--- src/rtl/tt_dpll_pkg.sv ---
// ---------------------------------------------------------------------------
// tt_dpll_pkg
// Shared definitions for the DPLL lock-detect slice.
//   lock_state_e  : lock detector state encoding (value 3 is illegal)
//   LOCK_CNT_W    : width of every lock-detect counter
//   LOCK_SCAN_LEN : length of the lock detector's scan chain segment
// ---------------------------------------------------------------------------
package tt_dpll_pkg;

  localparam int LOCK_CNT_W    = 8;
  localparam int LOCK_SCAN_LEN = 35;

  typedef enum logic [1:0] {
    UNLOCKED  = 2'd0,
    ACQUIRING = 2'd1,
    LOCKED    = 2'd2
  } lock_state_e;

endpackage

--- src/rtl/tt_lock_detect_if.sv ---
// ---------------------------------------------------------------------------
// tt_lock_detect_if
// Functional signal bundle between the PFD/DPLL control side and the lock
// detector. Signal names keep the detector's point of view (i_ = into the
// detector, o_ = out of the detector).
//   i_up, i_down   : PFD pulses, synchronous to the generated clock
//   i_clear_loss   : synchronous clear of the loss counter
//   o_locked       : detector is in LOCKED
//   o_lock_lost    : one-cycle pulse on LOCKED -> UNLOCKED
//   o_loss_count   : saturating count of lock losses
//   o_state        : raw state register
// Modports: master = control side, slave = lock detector.
// ---------------------------------------------------------------------------
interface tt_lock_detect_if;
  import tt_dpll_pkg::*;

  logic                  i_up;
  logic                  i_down;
  logic                  i_clear_loss;
  logic                  o_locked;
  logic                  o_lock_lost;
  logic [LOCK_CNT_W-1:0] o_loss_count;
  logic [1:0]            o_state;

  modport master (
    output i_up, i_down, i_clear_loss,
    input  o_locked, o_lock_lost, o_loss_count, o_state
  );

  modport slave (
    input  i_up, i_down, i_clear_loss,
    output o_locked, o_lock_lost, o_loss_count, o_state
  );

endinterface

--- src/rtl/tt_sat_counter.sv ---
// ---------------------------------------------------------------------------
// tt_sat_counter
// Up-counter with parallel load, synchronous clear and optional saturation.
//   clk, rst_n : clock, asynchronous active-low reset
//   load       : load load_val (highest priority, used for scan shifting)
//   load_val   : value to load
//   clr        : synchronous clear; a simultaneous inc leaves the count at 1
//   inc        : increment request
//   count      : current count
// Parameters: WIDTH = counter width, SATURATE = 1 holds at all-ones,
// 0 lets the counter wrap.
// ---------------------------------------------------------------------------
module tt_sat_counter #(
  parameter int WIDTH    = 8,
  parameter bit SATURATE = 1'b1
) (
  input  logic             clk,
  input  logic             rst_n,
  input  logic             load,
  input  logic [WIDTH-1:0] load_val,
  input  logic             clr,
  input  logic             inc,
  output logic [WIDTH-1:0] count
);

  logic at_max;

  assign at_max = SATURATE && (&count);

  // Load beats clear beats increment. A clear that coincides with an
  // increment means the event being counted happened after the clear,
  // so it must still be recorded.
  always_ff @(posedge clk or negedge rst_n) begin
    if (!rst_n) begin
      count <= '0;
    end else if (load) begin
      count <= load_val;
    end else if (clr) begin
      count <= inc ? WIDTH'(1) : '0;
    end else if (inc && !at_max) begin
      count <= count + WIDTH'(1);
    end
  end

endmodule

--- src/rtl/tt_lock_detect.sv ---
// ---------------------------------------------------------------------------
// tt_lock_detect
// Hysteretic DPLL lock detector. Lock is declared after LOCK_CYCLES
// consecutive quiet PFD cycles; once locked, lock is dropped only when
// UNLOCK_ERRS error cycles land inside one WINDOW-cycle window. Lock losses
// are counted in a saturating 8-bit counter. All state sits on a 35-bit scan
// segment {state, quiet_cnt, win_cnt, err_cnt, loss_cnt, lost_pulse}.
//   i_clk_gen  : generated clock, all state updates on its rising edge
//   i_rst_n    : asynchronous active-low reset
//   bus        : tt_lock_detect_if.slave (PFD pulses, clear, status)
//   i_scan_en  : scan shift enable, overrides all functional updates
//   i_scan_in  : scan data in (enters at the state MSB)
//   o_scan_out : scan data out (the lost_pulse bit)
// ---------------------------------------------------------------------------
module tt_lock_detect
  import tt_dpll_pkg::*;
#(
  parameter int LOCK_CYCLES = 64,
  parameter int WINDOW      = 32,
  parameter int UNLOCK_ERRS = 4
) (
  input  logic              i_clk_gen,
  input  logic              i_rst_n,
  tt_lock_detect_if.slave   bus,
  input  logic              i_scan_en,
  input  logic              i_scan_in,
  output logic              o_scan_out
);

  // Refuse to build with parameters the 8-bit counters cannot honour.
  if (LOCK_CYCLES < 1 || LOCK_CYCLES > 255) begin : g_bad_lock_cycles
    $fatal(1, "tt_lock_detect: LOCK_CYCLES must be 1..255");
  end
  if (WINDOW < 1 || WINDOW > 255) begin : g_bad_window
    $fatal(1, "tt_lock_detect: WINDOW must be 1..255");
  end
  if (UNLOCK_ERRS < 1 || UNLOCK_ERRS > WINDOW) begin : g_bad_unlock_errs
    $fatal(1, "tt_lock_detect: UNLOCK_ERRS must be 1..WINDOW");
  end

  localparam logic [1:0] ST_UNLOCKED  = UNLOCKED;
  localparam logic [1:0] ST_ACQUIRING = ACQUIRING;
  localparam logic [1:0] ST_LOCKED    = LOCKED;

  localparam logic [LOCK_CNT_W-1:0] LOCK_LAST = LOCK_CNT_W'(LOCK_CYCLES - 1);
  localparam logic [LOCK_CNT_W-1:0] WIN_LAST  = LOCK_CNT_W'(WINDOW - 1);
  localparam logic [LOCK_CNT_W-1:0] ERR_LIMIT = LOCK_CNT_W'(UNLOCK_ERRS);

  logic [1:0]               state_q, state_d;
  logic [LOCK_CNT_W-1:0]    quiet_q, quiet_d;
  logic [LOCK_CNT_W-1:0]    win_q, win_d;
  logic [LOCK_CNT_W-1:0]    err_q, err_d;
  logic [LOCK_CNT_W-1:0]    err_inc;
  logic [LOCK_CNT_W-1:0]    loss_cnt;
  logic                     lost_q;
  logic                     is_quiet;
  logic                     loss_event;
  logic                     illegal_state;
  logic [LOCK_SCAN_LEN-1:0] chain_q;
  logic [LOCK_SCAN_LEN-1:0] chain_shift;

  assign is_quiet = !bus.i_up && !bus.i_down;
  assign err_inc  = err_q + 8'd1;

  // Next-state and counter logic. UNLOCKED/ACQUIRING only track the run of
  // quiet cycles. In LOCKED the loss test comes before the window rollover,
  // so an error on the last cycle of a window still counts toward that
  // window. The unused encoding 3 recovers to UNLOCKED with everything
  // cleared.
  always_comb begin
    state_d       = state_q;
    quiet_d       = quiet_q;
    win_d         = win_q;
    err_d         = err_q;
    loss_event    = 1'b0;
    illegal_state = 1'b0;
    case (state_q)
      ST_UNLOCKED: begin
        if (is_quiet) begin
          if (LOCK_LAST == 8'd0) begin
            state_d = ST_LOCKED;
            quiet_d = '0;
            win_d   = '0;
            err_d   = '0;
          end else begin
            state_d = ST_ACQUIRING;
            quiet_d = 8'd1;
          end
        end else begin
          quiet_d = '0;
        end
      end
      ST_ACQUIRING: begin
        if (!is_quiet) begin
          state_d = ST_UNLOCKED;
          quiet_d = '0;
        end else if (quiet_q == LOCK_LAST) begin
          state_d = ST_LOCKED;
          quiet_d = '0;
          win_d   = '0;
          err_d   = '0;
        end else begin
          quiet_d = quiet_q + 8'd1;
        end
      end
      ST_LOCKED: begin
        if (!is_quiet && (err_inc == ERR_LIMIT)) begin
          state_d    = ST_UNLOCKED;
          quiet_d    = '0;
          win_d      = '0;
          err_d      = '0;
          loss_event = 1'b1;
        end else if (win_q == WIN_LAST) begin
          win_d = '0;
          err_d = '0;
        end else begin
          win_d = win_q + 8'd1;
          if (!is_quiet) begin
            err_d = err_inc;
          end
        end
      end
      default: begin
        state_d       = ST_UNLOCKED;
        quiet_d       = '0;
        win_d         = '0;
        err_d         = '0;
        illegal_state = 1'b1;
      end
    endcase
  end

  // Scan view of the state; bit 0 is lost_pulse so it doubles as scan out.
  assign chain_q     = {state_q, quiet_q, win_q, err_q, loss_cnt, lost_q};
  assign chain_shift = {i_scan_in, chain_q[LOCK_SCAN_LEN-1:1]};

  // State register. Scan shifting takes priority over every functional
  // update so the chain can be loaded and unloaded without disturbance.
  always_ff @(posedge i_clk_gen or negedge i_rst_n) begin
    if (!i_rst_n) begin
      state_q <= ST_UNLOCKED;
      quiet_q <= '0;
      win_q   <= '0;
      err_q   <= '0;
      lost_q  <= 1'b0;
    end else if (i_scan_en) begin
      state_q <= chain_shift[34:33];
      quiet_q <= chain_shift[32:25];
      win_q   <= chain_shift[24:17];
      err_q   <= chain_shift[16:9];
      lost_q  <= chain_shift[0];
    end else begin
      state_q <= state_d;
      quiet_q <= quiet_d;
      win_q   <= win_d;
      err_q   <= err_d;
      lost_q  <= loss_event;
    end
  end

  // Loss counter; it also forms the chain bits [8:1]. Clear requests are
  // masked during scan because the load path has priority inside the counter.
  tt_sat_counter #(
    .WIDTH    (LOCK_CNT_W),
    .SATURATE (1'b1)
  ) u_loss_cnt (
    .clk      (i_clk_gen),
    .rst_n    (i_rst_n),
    .load     (i_scan_en),
    .load_val (chain_shift[8:1]),
    .clr      (bus.i_clear_loss || illegal_state),
    .inc      (loss_event),
    .count    (loss_cnt)
  );

  assign bus.o_locked     = (state_q == ST_LOCKED);
  assign bus.o_lock_lost  = lost_q;
  assign bus.o_loss_count = loss_cnt;
  assign bus.o_state      = state_q;
  assign o_scan_out       = chain_q[0];

endmodule

--- src/flat_wrapper.sv ---
// flat-port wrapper written by rule: the top's interface ports become plain ports
module tt_lock_detect_flat import tt_dpll_pkg::*;
#(
  parameter int LOCK_CYCLES = 64,
  parameter int WINDOW      = 32,
  parameter int UNLOCK_ERRS = 4
)
  (i_clk_gen, i_rst_n, i_scan_en, i_scan_in, o_scan_out, bus_i_up, bus_i_down, bus_i_clear_loss, bus_o_locked, bus_o_lock_lost, bus_o_loss_count, bus_o_state);
  tt_lock_detect_if bus_i ();
  input  logic i_clk_gen;
  input  logic i_rst_n;
  input  logic i_scan_en;
  input  logic i_scan_in;
  output logic o_scan_out;
  input wire logic [$bits(bus_i.i_up)-1:0] bus_i_up;
  input wire logic [$bits(bus_i.i_down)-1:0] bus_i_down;
  input wire logic [$bits(bus_i.i_clear_loss)-1:0] bus_i_clear_loss;
  output wire logic [$bits(bus_i.o_locked)-1:0] bus_o_locked;
  output wire logic [$bits(bus_i.o_lock_lost)-1:0] bus_o_lock_lost;
  output wire logic [$bits(bus_i.o_loss_count)-1:0] bus_o_loss_count;
  output wire logic [$bits(bus_i.o_state)-1:0] bus_o_state;
  assign bus_i.i_up = bus_i_up;
  assign bus_i.i_down = bus_i_down;
  assign bus_i.i_clear_loss = bus_i_clear_loss;
  assign bus_o_locked = bus_i.o_locked;
  assign bus_o_lock_lost = bus_i.o_lock_lost;
  assign bus_o_loss_count = bus_i.o_loss_count;
  assign bus_o_state = bus_i.o_state;
  tt_lock_detect #(.LOCK_CYCLES(LOCK_CYCLES), .WINDOW(WINDOW), .UNLOCK_ERRS(UNLOCK_ERRS)) u_core (.i_clk_gen(i_clk_gen), .i_rst_n(i_rst_n), .bus(bus_i), .i_scan_en(i_scan_en), .i_scan_in(i_scan_in), .o_scan_out(o_scan_out));
endmodule
--- config.mk ---
export PLATFORM = ihp-sg13g2
export DESIGN_NAME = tt_lock_detect_flat
export DESIGN_NICKNAME = d
export VERILOG_FILES = /design/src/rtl/tt_dpll_pkg.sv /design/src/rtl/tt_lock_detect_if.sv /design/src/rtl/tt_sat_counter.sv /design/src/rtl/tt_lock_detect.sv /design/src/flat_wrapper.sv
export SDC_FILE = /design/constraint.sdc
export NUM_CORES = 1
export LEC_CHECK = 0
export ABC_AREA = 1
export BUFFER_PORTS_ARGS = -buffer_cell sg13g2_buf_4
export CAP_MARGIN = 5
export CELL_PAD_IN_SITES_DETAIL_PLACEMENT = 1
export CELL_PAD_IN_SITES_GLOBAL_PLACEMENT = 2
export CORE_MARGIN = 20
export CORE_UTILIZATION = 38
export CTS_CLUSTER_DIAMETER = 150
export CTS_CLUSTER_SIZE = 7
export DETAILED_ROUTE_END_ITERATION = 10
export PLACE_DENSITY_LB_ADDON = 0.12
export SLEW_MARGIN = 20
export SYNTH_ARGS = -nofsm -noshare
export SYNTH_HDL_FRONTEND = slang
export SYNTH_HIERARCHICAL = 1
export SYNTH_SLANG_ARGS = --single-unit
--- constraint.sdc ---
create_clock -name i_clk_gen -period 1.93 [get_ports i_clk_gen]
set_input_delay 0.2895 -clock i_clk_gen [delete_from_list [all_inputs] [get_ports i_clk_gen]]
set_output_delay 0.2895 -clock i_clk_gen [all_outputs]
set_load 0.02 [all_outputs]
---- After elaboration in Yosys (flattened, before gate mapping) ----
Index checks and enable logic that the tools add are counted.
W data, S select, Z words.
cells by class
  $add $sub $neg .......................... 4
  equal/unequal tests ..................... 12
  mux-type cells .......................... 31
  reductions and logical operators ........ 15
operators with widths
  kind                   number
  $mux W8                16
  $pmux W8 S3            3
  $add A8 B1 Y8 const B  4
  $ne A3 B2 Y1 const B   4
  $mux W2                5
  $eq A8 B3 Y1 const B   1
  $eq A8 B5 Y1 const B   1
  $eq A8 B6 Y1 const B   1
  $reduce_and A8 Y1      1
  $mux W1                6
  $pmux W2 S3            1
  $reduce_and A3 Y1      2
  $ne A5 B5 Y1 const B   1
  $logic_not A1 Y1       4
  $ne A4 B4 Y1 const B   1
  $reduce_and A4 Y1      1
  $logic_and A1 B1 Y1    3
  $reduce_bool A3 Y1     1
  $reduce_or A3 Y1       1
  $eq A2 B1 Y1 const B   1
  $eq A2 B2 Y1 const B   1
  $logic_not A2 Y1       1
  $ne A2 B2 Y1 const B   1
  $logic_or A1 B1 Y1     1
storage, ports and cells
  register bits ........................... 35
  output and inout port bits .............. 13

---- Logic depth before layout (Yosys ltp) ----
Gate-level depths: netlist (run 1).
  depth in word-level cells ............... 10
  gate-level depth with buffers ........... 15
  mapped depth without buffers ............ 13

---- By module ----
Netlist (run 1), hierarchy kept.
by module, submodules not included
  module          instances  cells each  area an instance (sq um)  sequential area each (sq um)
  tt_lock_detect  1          227         3047.7                    1322.7
  tt_sat_counter  1          71          930.7                     391.9

---- Least setup slack after synthesis (run 1) ----
No wires, ideal clock.
  kind .................................... reg2reg
  start point ............................. reg u_core.err_q[0]
  end point ............................... reg u_core.u_loss_cnt.count[5]
  setup time .............................. 123 ps
  arrival time ............................ 1268 ps
  required time ........................... 1807 ps
  setup slack ............................. 538 ps
  cell stages (with the launch flop) ...... 14
  cell sequence ........................... dfrbpq_1 nand2_2 nor3_1 nand3_1 xnor2_1 nor2_1 nand2_1 buf_4 nor2b_2 nand2_2 nand2_2 buf_4 nor2_1 a21oi_1
between the ends
  word-level cells in the longest chain between the ends .. 7
RTL lines
  element                       line                   text
  start, declared               tt_lock_detect.sv:52   logic [LOCK_CNT_W-1:0] err_q, err_d;
  start signal, assigned        tt_lock_detect.sv:150  err_q <= chain_shift[16:9];
  start signal, assigned        tt_lock_detect.sv:156  err_q <= err_d;
  $add A8 B1 Y8                 tt_lock_detect.sv:63   assign err_inc = err_q + 8'd1;
  $eq A8 B3 Y1                  tt_lock_detect.sv:107  if (!is_quiet && (err_inc == ERR_LIMIT)) begin
  $logic_and A1 B1 Y1           tt_lock_detect.sv:107
  $mux W1                       tt_lock_detect.sv:107
  $mux W1                       tt_lock_detect.sv:77   case (state_q)
  net u_core.loss_event         tt_lock_detect.sv:57   logic loss_event;
  $logic_and A1 B1 Y1           tt_sat_counter.sv:40   end else if (inc && !at_max) begin
  $reduce_bool A3 Y1 (no line)  --
  end signal, assigned          tt_sat_counter.sv:37   count <= load_val;
  end signal, assigned          tt_sat_counter.sv:39   count <= inc ? WIDTH'(1) : '0;
  end signal, assigned          tt_sat_counter.sv:41   count <= count + WIDTH'(1);
  end, declared                 tt_sat_counter.sv:23   output logic [WIDTH-1:0] count
The timed path passes the listed nets, and every way through them passes these cells.
A chain may end at the register's enable or synchronous reset.

---- Final worst setup path (run 1) ----
  start point ............................. reg u_core.err_q[0]
  end point ............................... reg u_core.u_loss_cnt.count[2]
The elaborated chain is that of the path after synthesis.

==> results of run 1 <==
[per-layer routing]
| metal | global-route usage | part of all wire | vias to the layer above |
|---|---|---|---|
| Metal3 | 0.0916 | 0.47 | 23 |
| Metal1 | - | - | 1081 |
| Metal5 | 0 | 0 | - |
| Metal4 | 0 | 0.0090 | 0 |
| Metal2 | 0.140 | 0.52 | 1000 |
[sequential cells by signal, indices dropped and copies added, names as in the netlist]
name                     flops
u_core/bus.o_lock_lost       1
u_core/bus.o_state           2
u_core/err_q                 8
u_core/quiet_q               8
u_core/u_loss_cnt/count      8
u_core/win_q                 8
[through the flow]
stage,instance area [um^2],worst slack [ns],utilization,cells
after detailed placement,4250,0.331,0.425,324
after floorplan,3980,0.538,-,298
after CTS,4410,0.304,0.441,338
after global routing,4410,0.134,0.441,338
final,4410,0.301,0.441,338
after global placement,4250,0.387,0.425,324
[cell type report]
class | instances | area [um^2]
Clock inverter | 5 | 27.2
Sequential cell | 35 | 1710
Inverter | 28 | 154
Clock buffer | 9 | 131
Timing Repair Buffer | 35 | 392
Multi-Input combinational cell | 226 | 1990
Fill cell | 764 | 5590
[kinds of logic (layout without fill, tap and decap cells)]
logic type / count (synthesis) / after routing
AO/OA/AOI/OAI: 47 / 47
AND/OR/NAND/NOR: 170 / 170
buffers and inverters: 37 / 77
XOR/XNOR: 9 / 9
flip-flops: 35 / 35
[layout by cell type, fill, tap and decap left out, types with 14 or more instances in the layout]
| master | n |
|---|---|
| a21oi_1 | 16 |
| a22oi_1 | 16 |
| buf_1 | 16 |
| buf_4 | 28 |
| dfrbpq_1 | 35 |
| inv_1 | 32 |
| nand2_1 | 75 |
| nand3_1 | 29 |
| nor2_1 | 27 |
| o21ai_1 | 14 |
[final timing paths]
check / start / endpoint / slack, ns / cells after the start
min: i_rst_n / u_core/u_loss_cnt/count[1] / 0.28 / 1
max in group asynchronous: i_rst_n / u_core/win_q[2] / 1.32 / 2
min in group i_clk_gen: u_core/quiet_q[3] / u_core/quiet_q[3] / 0.30 / 2
max reg2reg: u_core/err_q[0] / u_core/u_loss_cnt/count[2] / 0.30 / 12
max: u_core/err_q[0] / u_core/u_loss_cnt/count[2] / 0.30 / 12
min reg2reg: u_core/quiet_q[3] / u_core/quiet_q[3] / 0.30 / 2
[power groups by stage]
stage | Sequential [mW] | Combinational (mW) | Clock [mW]
3_3_place_gp | 1.28 | 0.395 | 0
4_1_cts | 1.27 | 0.401 | 0.377
3_5_place_dp | 1.28 | 0.399 | 0
5_1_grt | 1.28 | 0.441 | 0.414
6_report | 1.27 | 0.395 | 0.361
2_1_floorplan | 1.27 | 0.239 | 0
==> impl_metrics.yaml, run 1 <==
die:
  io_pins: 20
  row_count: 26
  start_util: 0.398
  die_area_mm2: 0.0203
  coreArea_mm2: 0.0100
  nWellTaps: 0
  die_h_um: 142
  die_x_um: 142
logic_synthesis:
  synth_comb_area_leader: "simple AND/OR/NAND/NOR gates"
  ys_seq_elements: 35
  yosysTopAreaCell: "dfrbpq_1"
  yosys.area_share.xor_xnor: 0.0328
  ys_seq_area_frac: 0.431
  syn-num-nets: 305
  synth.most_common_cell: "nand2_1"
  synthDistinctLibCells: 27
  synthSimpleGateAreaFrac: 0.353
  mappedNetlistArea_mm2: 0.00398
  synth_compound_area_frac: 0.115
  synth_area_leaders: "dfrbpq_1 43%, nand2_1 14%, nand3_1 6.6%, nor2_1 4.9%, a22oi_1 4.4%"
  syn_inst: 298
  muxShareOfSynthArea: 0
  synth_top_area_frac: 0.431
  synth_ff_type: "dfrbpq_1"
  ys_warn_count: 5
  syn-mean-instance-area_um2: 13.4
  synthTopCellsByCount: "75 x nand2_1, 35 x dfrbpq_1, 29 x nand3_1"
finish:
  area_growth_pct: 10.9
  diodes: 0
  fin_nets: 342
  drive_gt1_frac: 0.121
worst_hold_path:
  hp-class: "primary input to async pin"
placed_design:
  place.gp.congestion: 0.468
  io_buffers: 19
  place_hpwl_um: 5990
sta:
  tns_ns: 0
  max_freq_ghz: 0.614
  finalClockSkew_ns: 0.00318
  drv_fanout: 0
  fin_crit_ns: 1.63
  post-route-period-util: 0.844
  slew_headroom: 0.847
  hold_viol: 0
  timing.hold.ws_ns: 0.284
  rsz0062_at_grt: "false"
  worstMarginPinSlew_ns: 0.384
  finalSetupViolCount: 0
  slew_violations: 0
drt:
  drc: 0
  routed_via_density: 6.22
  totalWireLength_um: 8040
  wl_per_cell_um: 23.8
  metal2_length_um: 4160
  wl_metal3_um: 3810
  first_pass_iters: 4
  drtIter0Drc: 122
  route.metal4.wl_um: 72
  ant_nets: 0
  vias: 2104
worst_setup_path:
  slowest_delay_ns: 0.24
  slowest_stage: "dfrbpq_1"
  worst_path_most_repeated_cell: "nand2_2"
  cp_num_buf_inv: 1
  cp-end-kind: "register"
  cp_max_fo: 8
  path_cells: "nand2_2 > nor3_1 > nand3_1 > xnor2_1 > nor2_1 > nand2_1 > nor2b_2 > nand2_2 > nand2_2 > buf_1 > nor2_1 > a21oi_1"
  worst_setup_path_start_kind: "register"
  critPathKind: "register to register"
  cp_top_family: "simple AND/OR/NAND/NOR gates"
  required_ns: 2.03
  cp.arrival_ns: 1.73
cts:
  cts.path.max_buffers: 2
  post_cts.repair.setup_buffers: 0
  cts_tree: "built"
  clk_pin_slew_ns: 0.04
  cts_resized: 0
  holdBufCountCts: 0
  root_buffer: "buf_4"
  cts_inserted_buffers: 9
  clkSinkCount: 35
  clock_latency_ns: 0.22
  htree_levels: 3
power:
  power.share.clock: 0.179
  pwr-share-comb: 0.195
  p_switching_mw: 0.516
  power_density_mw_per_mm2: 458
  p_sw_frac: 0.255
  ir_worst_vdd_mv: 12.3
  pwr-share-seq: 0.626
  power_mw: 2.02
  p_leak_nw: 329
  intPower_mw: 1.51
global_routing:
  overflow: 0
  track_usage: 0.0565
  grt_pass1_vias: 2215
  grt_max_degree: 9
  antenna_found_initial: 0
  grt_pass1_wl_um: 12900
flow_run:
  max_cap_viol_count: 0
status:
  status: "finished, final reports clean"
(Power assumes the default switching activity.)
==> inputs of run 2 (changes only) <==
--- a/config.mk
+++ b/config.mk
@@ -5,13 +5,13 @@
 export SDC_FILE = /design/constraint.sdc
 export NUM_CORES = 1
 export LEC_CHECK = 0
-export ABC_AREA = 1
+export ABC_AREA = 0
 export BUFFER_PORTS_ARGS = -buffer_cell sg13g2_buf_4
 export CAP_MARGIN = 5
 export CELL_PAD_IN_SITES_DETAIL_PLACEMENT = 1
 export CELL_PAD_IN_SITES_GLOBAL_PLACEMENT = 2
 export CORE_MARGIN = 20
-export CORE_UTILIZATION = 38
+export CORE_UTILIZATION = 39
 export CTS_CLUSTER_DIAMETER = 150
 export CTS_CLUSTER_SIZE = 7
 export DETAILED_ROUTE_END_ITERATION = 10
==> constraint.sdc (replaced) <==
create_clock -name i_clk_gen -period 1.6 [get_ports i_clk_gen]
set_input_delay 0.24 -clock i_clk_gen [delete_from_list [all_inputs] [get_ports i_clk_gen]]
set_output_delay 0.24 -clock i_clk_gen [all_outputs]
set_load 0.02 [all_outputs]
==> run 2 against run 1 <==
Effect of this change: critical path depth shrank 4; routed wire length rose by 5.6%; power hardly changed; flip-flop and latch count is the same; maximum frequency is 13% higher; clock power rose by 23%; global-route usage is 0.50 points higher; count of clock-buffer cells in the layout is the same; hold slack got worse by 0.060 ns.
==> impl_metrics.yaml, run 2 <==
logic_synthesis:
  synth_top_area_frac: 0.433
  yosysTopAreaCell: "dfrbpq_1"
  ys_warn_count: 5
  mappedNetlistArea_mm2: 0.00396
  synth.most_common_cell: "dfrbpq_1"
  synth_ff_type: "dfrbpq_1"
  synthDistinctLibCells: 32
  ys_seq_elements: 35
  syn-num-nets: 277
  synth_area_leaders: "dfrbpq_1 43%, o21ai_1 5.5%, a22oi_1 5.5%, a21oi_1 4.8%, a221oi_1 4.4%"
  synthTopCellsByCount: "35 x dfrbpq_1, 24 x o21ai_1, 22 x inv_1, 22 x nand2_1, 21 x a21oi_1"
  syn-mean-instance-area_um2: 14.7
  syn_inst: 270
  ys_seq_area_frac: 0.433
sta:
  worstMarginPinSlew_ns: 0.320
  max_freq_ghz: 0.695
  fin_crit_ns: 1.44
  hold_viol: 0
  worst_slack_ns: 0.161
  tns_ns: 0
  slew_headroom: 0.872
  drv_fanout: 0
  post-route-period-util: 0.899
  finalClockSkew_ns: 0.00424
  rsz0062_at_grt: "false"
  slew_violations: 0
  finalSetupViolCount: 0
finish:
  final_common_cell: "dfrbpq_1"
  area_growth_pct: 13.2
  instances_no_fill: 319
  fin_nets: 323
  diodes: 0
  drive_gt1_frac: 0.103
  layout_common_cells: "35 x dfrbpq_1, 28 x buf_4, 28 x buf_1"
cts:
  clock_latency_ns: 0.23
  clkSinkCount: 35
  cts_resized: 0
  clk_pin_slew_ns: 0.04
  post_cts.repair.setup_buffers: 0
  cts_inserted_buffers: 9
  holdBufCountCts: 0
  cts_tree: "built"
  cts.path.max_buffers: 2
  root_buffer: "buf_4"
  htree_levels: 3
drt:
  routed_via_density: 6.67
  ant_nets: 0
  totalWireLength_um: 8490
  drtIter0Drc: 81
  first_pass_iters: 4
  wl_per_cell_um: 26.6
  vias: 2127
  drc: 0
global_routing:
  grt_pass1_vias: 2221
  overflow: 0
  antenna_found_initial: 0
  grt_pass1_wl_um: 13800
  grt_max_degree: 9
  track_usage: 0.0615
worst_setup_path:
  slowest_stage: "dfrbpq_1"
  reg2reg_depth: 8
  cp-end-kind: "register"
  critPathKind: "register to register"
  path_cells: "nor4_1 > and3_1 > and3_1 > buf_1 > nand4_1 > nor4_1 > a21oi_1 > o21ai_1"
  slowest_delay_ns: 0.24
  required_ns: 1.70
  regToRegEndpoint: "u_core/u_loss_cnt/count[6]"
  cp.arrival_ns: 1.54
  critPathCapture: "u_core/u_loss_cnt/count[6]"
  r2r-start: "u_core/err_q[4]"
  rrSetupSlack_ns: 0.16
  cp_max_fo: 8
  startpoint: "u_core/err_q[4]"
  worst_setup_path_start_kind: "register"
power:
  ir_worst_vdd_mv: 3.51
  p_leak_nw: 300
  power_density_mw_per_mm2: 450
die:
  die_h_um: 141
  row_count: 25
  coreArea_mm2: 0.00948
  io_pins: 20
  start_util: 0.418
  nWellTaps: 0
  die_area_mm2: 0.0198
  die_x_um: 141
placed_design:
  io_buffers: 19
  place_hpwl_um: 6390
  place.gp.congestion: 0.483
  dp.cells: 305
  place_ws_ns: 0.175
flow_run:
  max_cap_viol_count: 0
worst_hold_path:
  hp-class: "primary input to async pin"
status:
  status: "finished, final reports clean"
run 2: changes by cell type after synthesis, sizes merged, moves of 6 or more:
cell	delta
nand4	+6
o21ai	+10
nand2	-58
nor2	-11
a221oi	+12
nand3	-16
inv	-6
a21oi	+6
run 2: power by group:
group | internal (mW) | switching [mW]
Combinational | 0.0947 | 0.136
Sequential | 1.28 | 0.0662
Clock | 0.216 | 0.229
run 2: through the flow:
stage | cell area (um^2) | power, mW | hold WS [ns] | util
2_1_floorplan | 3960 | 1.49 | 0.298 | -
3_3_place_gp | 4330 | 1.59 | 0.320 | 0.456
3_5_place_dp | 4330 | 1.59 | 0.319 | 0.456
4_1_cts | 4490 | 2.03 | 0.219 | 0.473
5_1_grt | 4490 | 2.10 | 0.204 | 0.473
6_report | 4490 | 2.02 | 0.225 | 0.473
run 2: worst min path at each step:
stage | cells after the start | endpoint
6_report | 1 | u_core/err_q[4]
3_5_place_dp | 2 | u_core/quiet_q[5]
4_1_cts | 1 | u_core/err_q[4]
2_1_floorplan | 2 | u_core/quiet_q[5]
3_3_place_gp | 2 | u_core/quiet_q[6]
5_1_grt | 1 | u_core/err_q[4]
run 2: cells by family after synthesis:
group,after synthesis,synth area share
multiplexers,4,0.0183
flip-flops,35,0.433
buffers and inverters,34,0.0586
AO/OA/AOI/OAI,84,0.225
AND/OR/NAND/NOR,111,0.258
XOR/XNOR,2,0.00733
run 2: final cells by class:
cell class	count	area [um^2]
fill	682	5000
multi-input combinational	201	2010
sequential	35	1710
timing repair buffer	47	479
clock buffer	9	131
inverter	22	120
clock inverter	5	27.2
run 2: worst max-delay path: cells and delay by family (launching register included):
kind	cells	cell delay, ns
AND/OR/NAND/NOR	5	0.84
flip-flops	1	0.24
buffers and inverters	1	0.13
AO/OA/AOI/OAI	2	0.12
run 2: layer usage:
metal   GRT usage  wire length, um
Metal4          0               86
Metal5          0               11
Metal3     0.0969             3710
Metal2      0.156             4680
==> inputs of run 3 (changes only) <==
--- a/config.mk
+++ b/config.mk
@@ -6,15 +6,15 @@
 export NUM_CORES = 1
 export LEC_CHECK = 0
 export ABC_AREA = 0
-export BUFFER_PORTS_ARGS = -buffer_cell sg13g2_buf_4
 export CAP_MARGIN = 5
 export CELL_PAD_IN_SITES_DETAIL_PLACEMENT = 1
 export CELL_PAD_IN_SITES_GLOBAL_PLACEMENT = 2
 export CORE_MARGIN = 20
-export CORE_UTILIZATION = 39
+export CORE_UTILIZATION = 41
 export CTS_CLUSTER_DIAMETER = 150
 export CTS_CLUSTER_SIZE = 7
 export DETAILED_ROUTE_END_ITERATION = 10
+export DONT_BUFFER_PORTS = 1
 export PLACE_DENSITY_LB_ADDON = 0.12
 export SLEW_MARGIN = 20
 export SYNTH_ARGS = -nofsm -noshare
==> run 3 against run 2 <==
Effect of this change: final area is 7.8% lower; global-route usage is 0.15 points lower; hold slack worse by 0.12 ns; final cell count is 9.4% lower; die area is 3.5% lower; core utilization is 2.6 points lower; clock power is 1% higher; sequential share of layout area is 3.2 points higher; clock skew is 0.0030 ns higher; count of clock-buffer cells in the layout stayed put; routed wire length is 2.9% lower; largest power group unchanged.
==> impl_metrics.yaml, run 3 (synthesis gave the netlist of run 2 again) <==
global_routing:
  grt_max_degree: 49
  grt_pass1_vias: 2091
  grt_pass1_wl_um: 13200
  overflow: 0
  antenna_found_initial: 0
  track_usage: 0.0600
power:
  pwr-share-comb: 0.091
  power_mw: 1.97
  power_density_mw_per_mm2: 477
  power.share.clock: 0.228
  p_switching_mw: 0.407
  p_leak_nw: 306
  intPower_mw: 1.57
  ir_worst_vdd_mv: 3.56
  p_sw_frac: 0.206
  pwr-share-seq: 0.681
die:
  die_area_mm2: 0.0191
  nWellTaps: 0
  io_pins: 20
  die_h_um: 138
  die_x_um: 138
  start_util: 0.428
  row_count: 25
  coreArea_mm2: 0.00925
finish:
  fin_area_mm2: 0.00414
  fin_util: 0.447
  final_common_cell: "dfrbpq_1"
  layout_common_cells: "35 x dfrbpq_1, 27 x inv_1, 24 x o21ai_1"
  area_growth_pct: 4.44
  instances_no_fill: 289
  fin_nets: 293
  drive_gt1_frac: 0.0519
  diodes: 0
  n_fill_cell: 666
drt:
  drc: 0
  routed_via_density: 7.04
  route.metal4.wl_um: 114
  top_layer_used: "Metal4"
  wl_per_cell_um: 28.5
  vias: 2034
  drtIter0Drc: 107
  metal2_length_um: 4510
  ant_nets: 0
  wl_metal3_um: 3620
  totalWireLength_um: 8240
  first_pass_iters: 4
cts:
  cts.path.max_buffers: 2
  holdBufCountCts: 0
  clock_latency_ns: 0.23
  htree_levels: 3
  cts_inserted_buffers: 9
  clk_pin_slew_ns: 0.05
  post_cts.repair.setup_buffers: 0
  clkSinkCount: 35
  cts_resized: 0
  cts_tree: "built"
  root_buffer: "buf_4"
placed_design:
  dp.cells: 275
  place.gp.congestion: 0.467
  dpl_cell_area_mm2: 0.00398
  io_buffers: 0
  place_hpwl_um: 5590
  place_ws_ns: 0.142
worst_setup_path:
  r2r-start: "u_core/err_q[4]"
  path_cells: "nor4_1 > and3_1 > and3_1 > buf_1 > nand4_1 > nor4_1 > a21oi_1 > o21ai_1"
  slowest_stage: "dfrbpq_1"
  cp-end-kind: "register"
  cp_top_family: "simple AND/OR/NAND/NOR gates"
  worst_setup_path_start_kind: "register"
  startpoint: "u_core/err_q[4]"
  required_ns: 1.70
  critPathKind: "register to register"
  slowest_delay_ns: 0.24
  cp_num_buf_inv: 1
  cp_max_fo: 8
  cp.arrival_ns: 1.59
sta:
  finalClockSkew_ns: 0.00723
  drv_fanout: 0
  worstMarginPinSlew_ns: 0.393
  fin_crit_ns: 1.48
  tns_ns: 0
  post-route-period-util: 0.926
  finalSetupViolCount: 0
  max_freq_ghz: 0.675
  slew_headroom: 0.843
  slew_violations: 0
  timing.hold.ws_ns: 0.102
  rsz0062_at_grt: "false"
  worst_slack_ns: 0.118
  hold_viol: 0
worst_hold_path:
  hp-class: "primary input to async pin"
flow_run:
  max_cap_viol_count: 0
status:
  status: "finished, final reports clean"
==> run 3: changes by cell type in the layout (fill, tap and decap cells not counted) <==
cell and change:
buf_4 -18, buf_1 -12
==> run 3: worst paths after layout <==
path / endpoint / slack (ns) / cells past startpoint
min in group i_clk_gen: u_core/u_loss_cnt/count[7] / 0.12 / 2
worst max register to register: u_core/u_loss_cnt/count[6] / 0.12 / 8
worst max-delay path: u_core/u_loss_cnt/count[6] / 0.12 / 8
max in group asynchronous: u_core/quiet_q[2] / 1.46 / 0
worst min-delay path: u_core/err_q[3] / 0.10 / 0
worst min register to register: u_core/quiet_q[6] / 0.33 / 2
==> run 3: layout make-up <==
| class | instances | area, um^2 | area share |
|---|---|---|---|
| Sequential cell | 35 | 1710 | 0.414 |
| Timing Repair Buffer | 17 | 131 | 0.0316 |
| Multi-Input combinational cell | 201 | 2010 | 0.487 |
| Inverter | 22 | 120 | 0.0289 |
| Clock buffer | 9 | 131 | 0.0316 |
| Clock inverter | 5 | 27.2 | 0.00658 |
==> run 3: power by group through the flow <==
stage | clock, mW | sequential (mW) | combinational (mW)
5_1_grt | 0.505 | 1.35 | 0.204
3_3_place_gp | 0 | 1.36 | 0.177
3_5_place_dp | 0 | 1.36 | 0.180
6_report | 0.450 | 1.34 | 0.179
4_1_cts | 0.464 | 1.34 | 0.180
2_1_floorplan | 0 | 1.35 | 0.144
==> run 3: layer usage <==
metal / vias up / GRT usage
Metal1: 1054 / -
Metal2: 951 / 0.157
Metal3: 29 / 0.0914
Metal4: 0 / 0
Metal5: - / 0
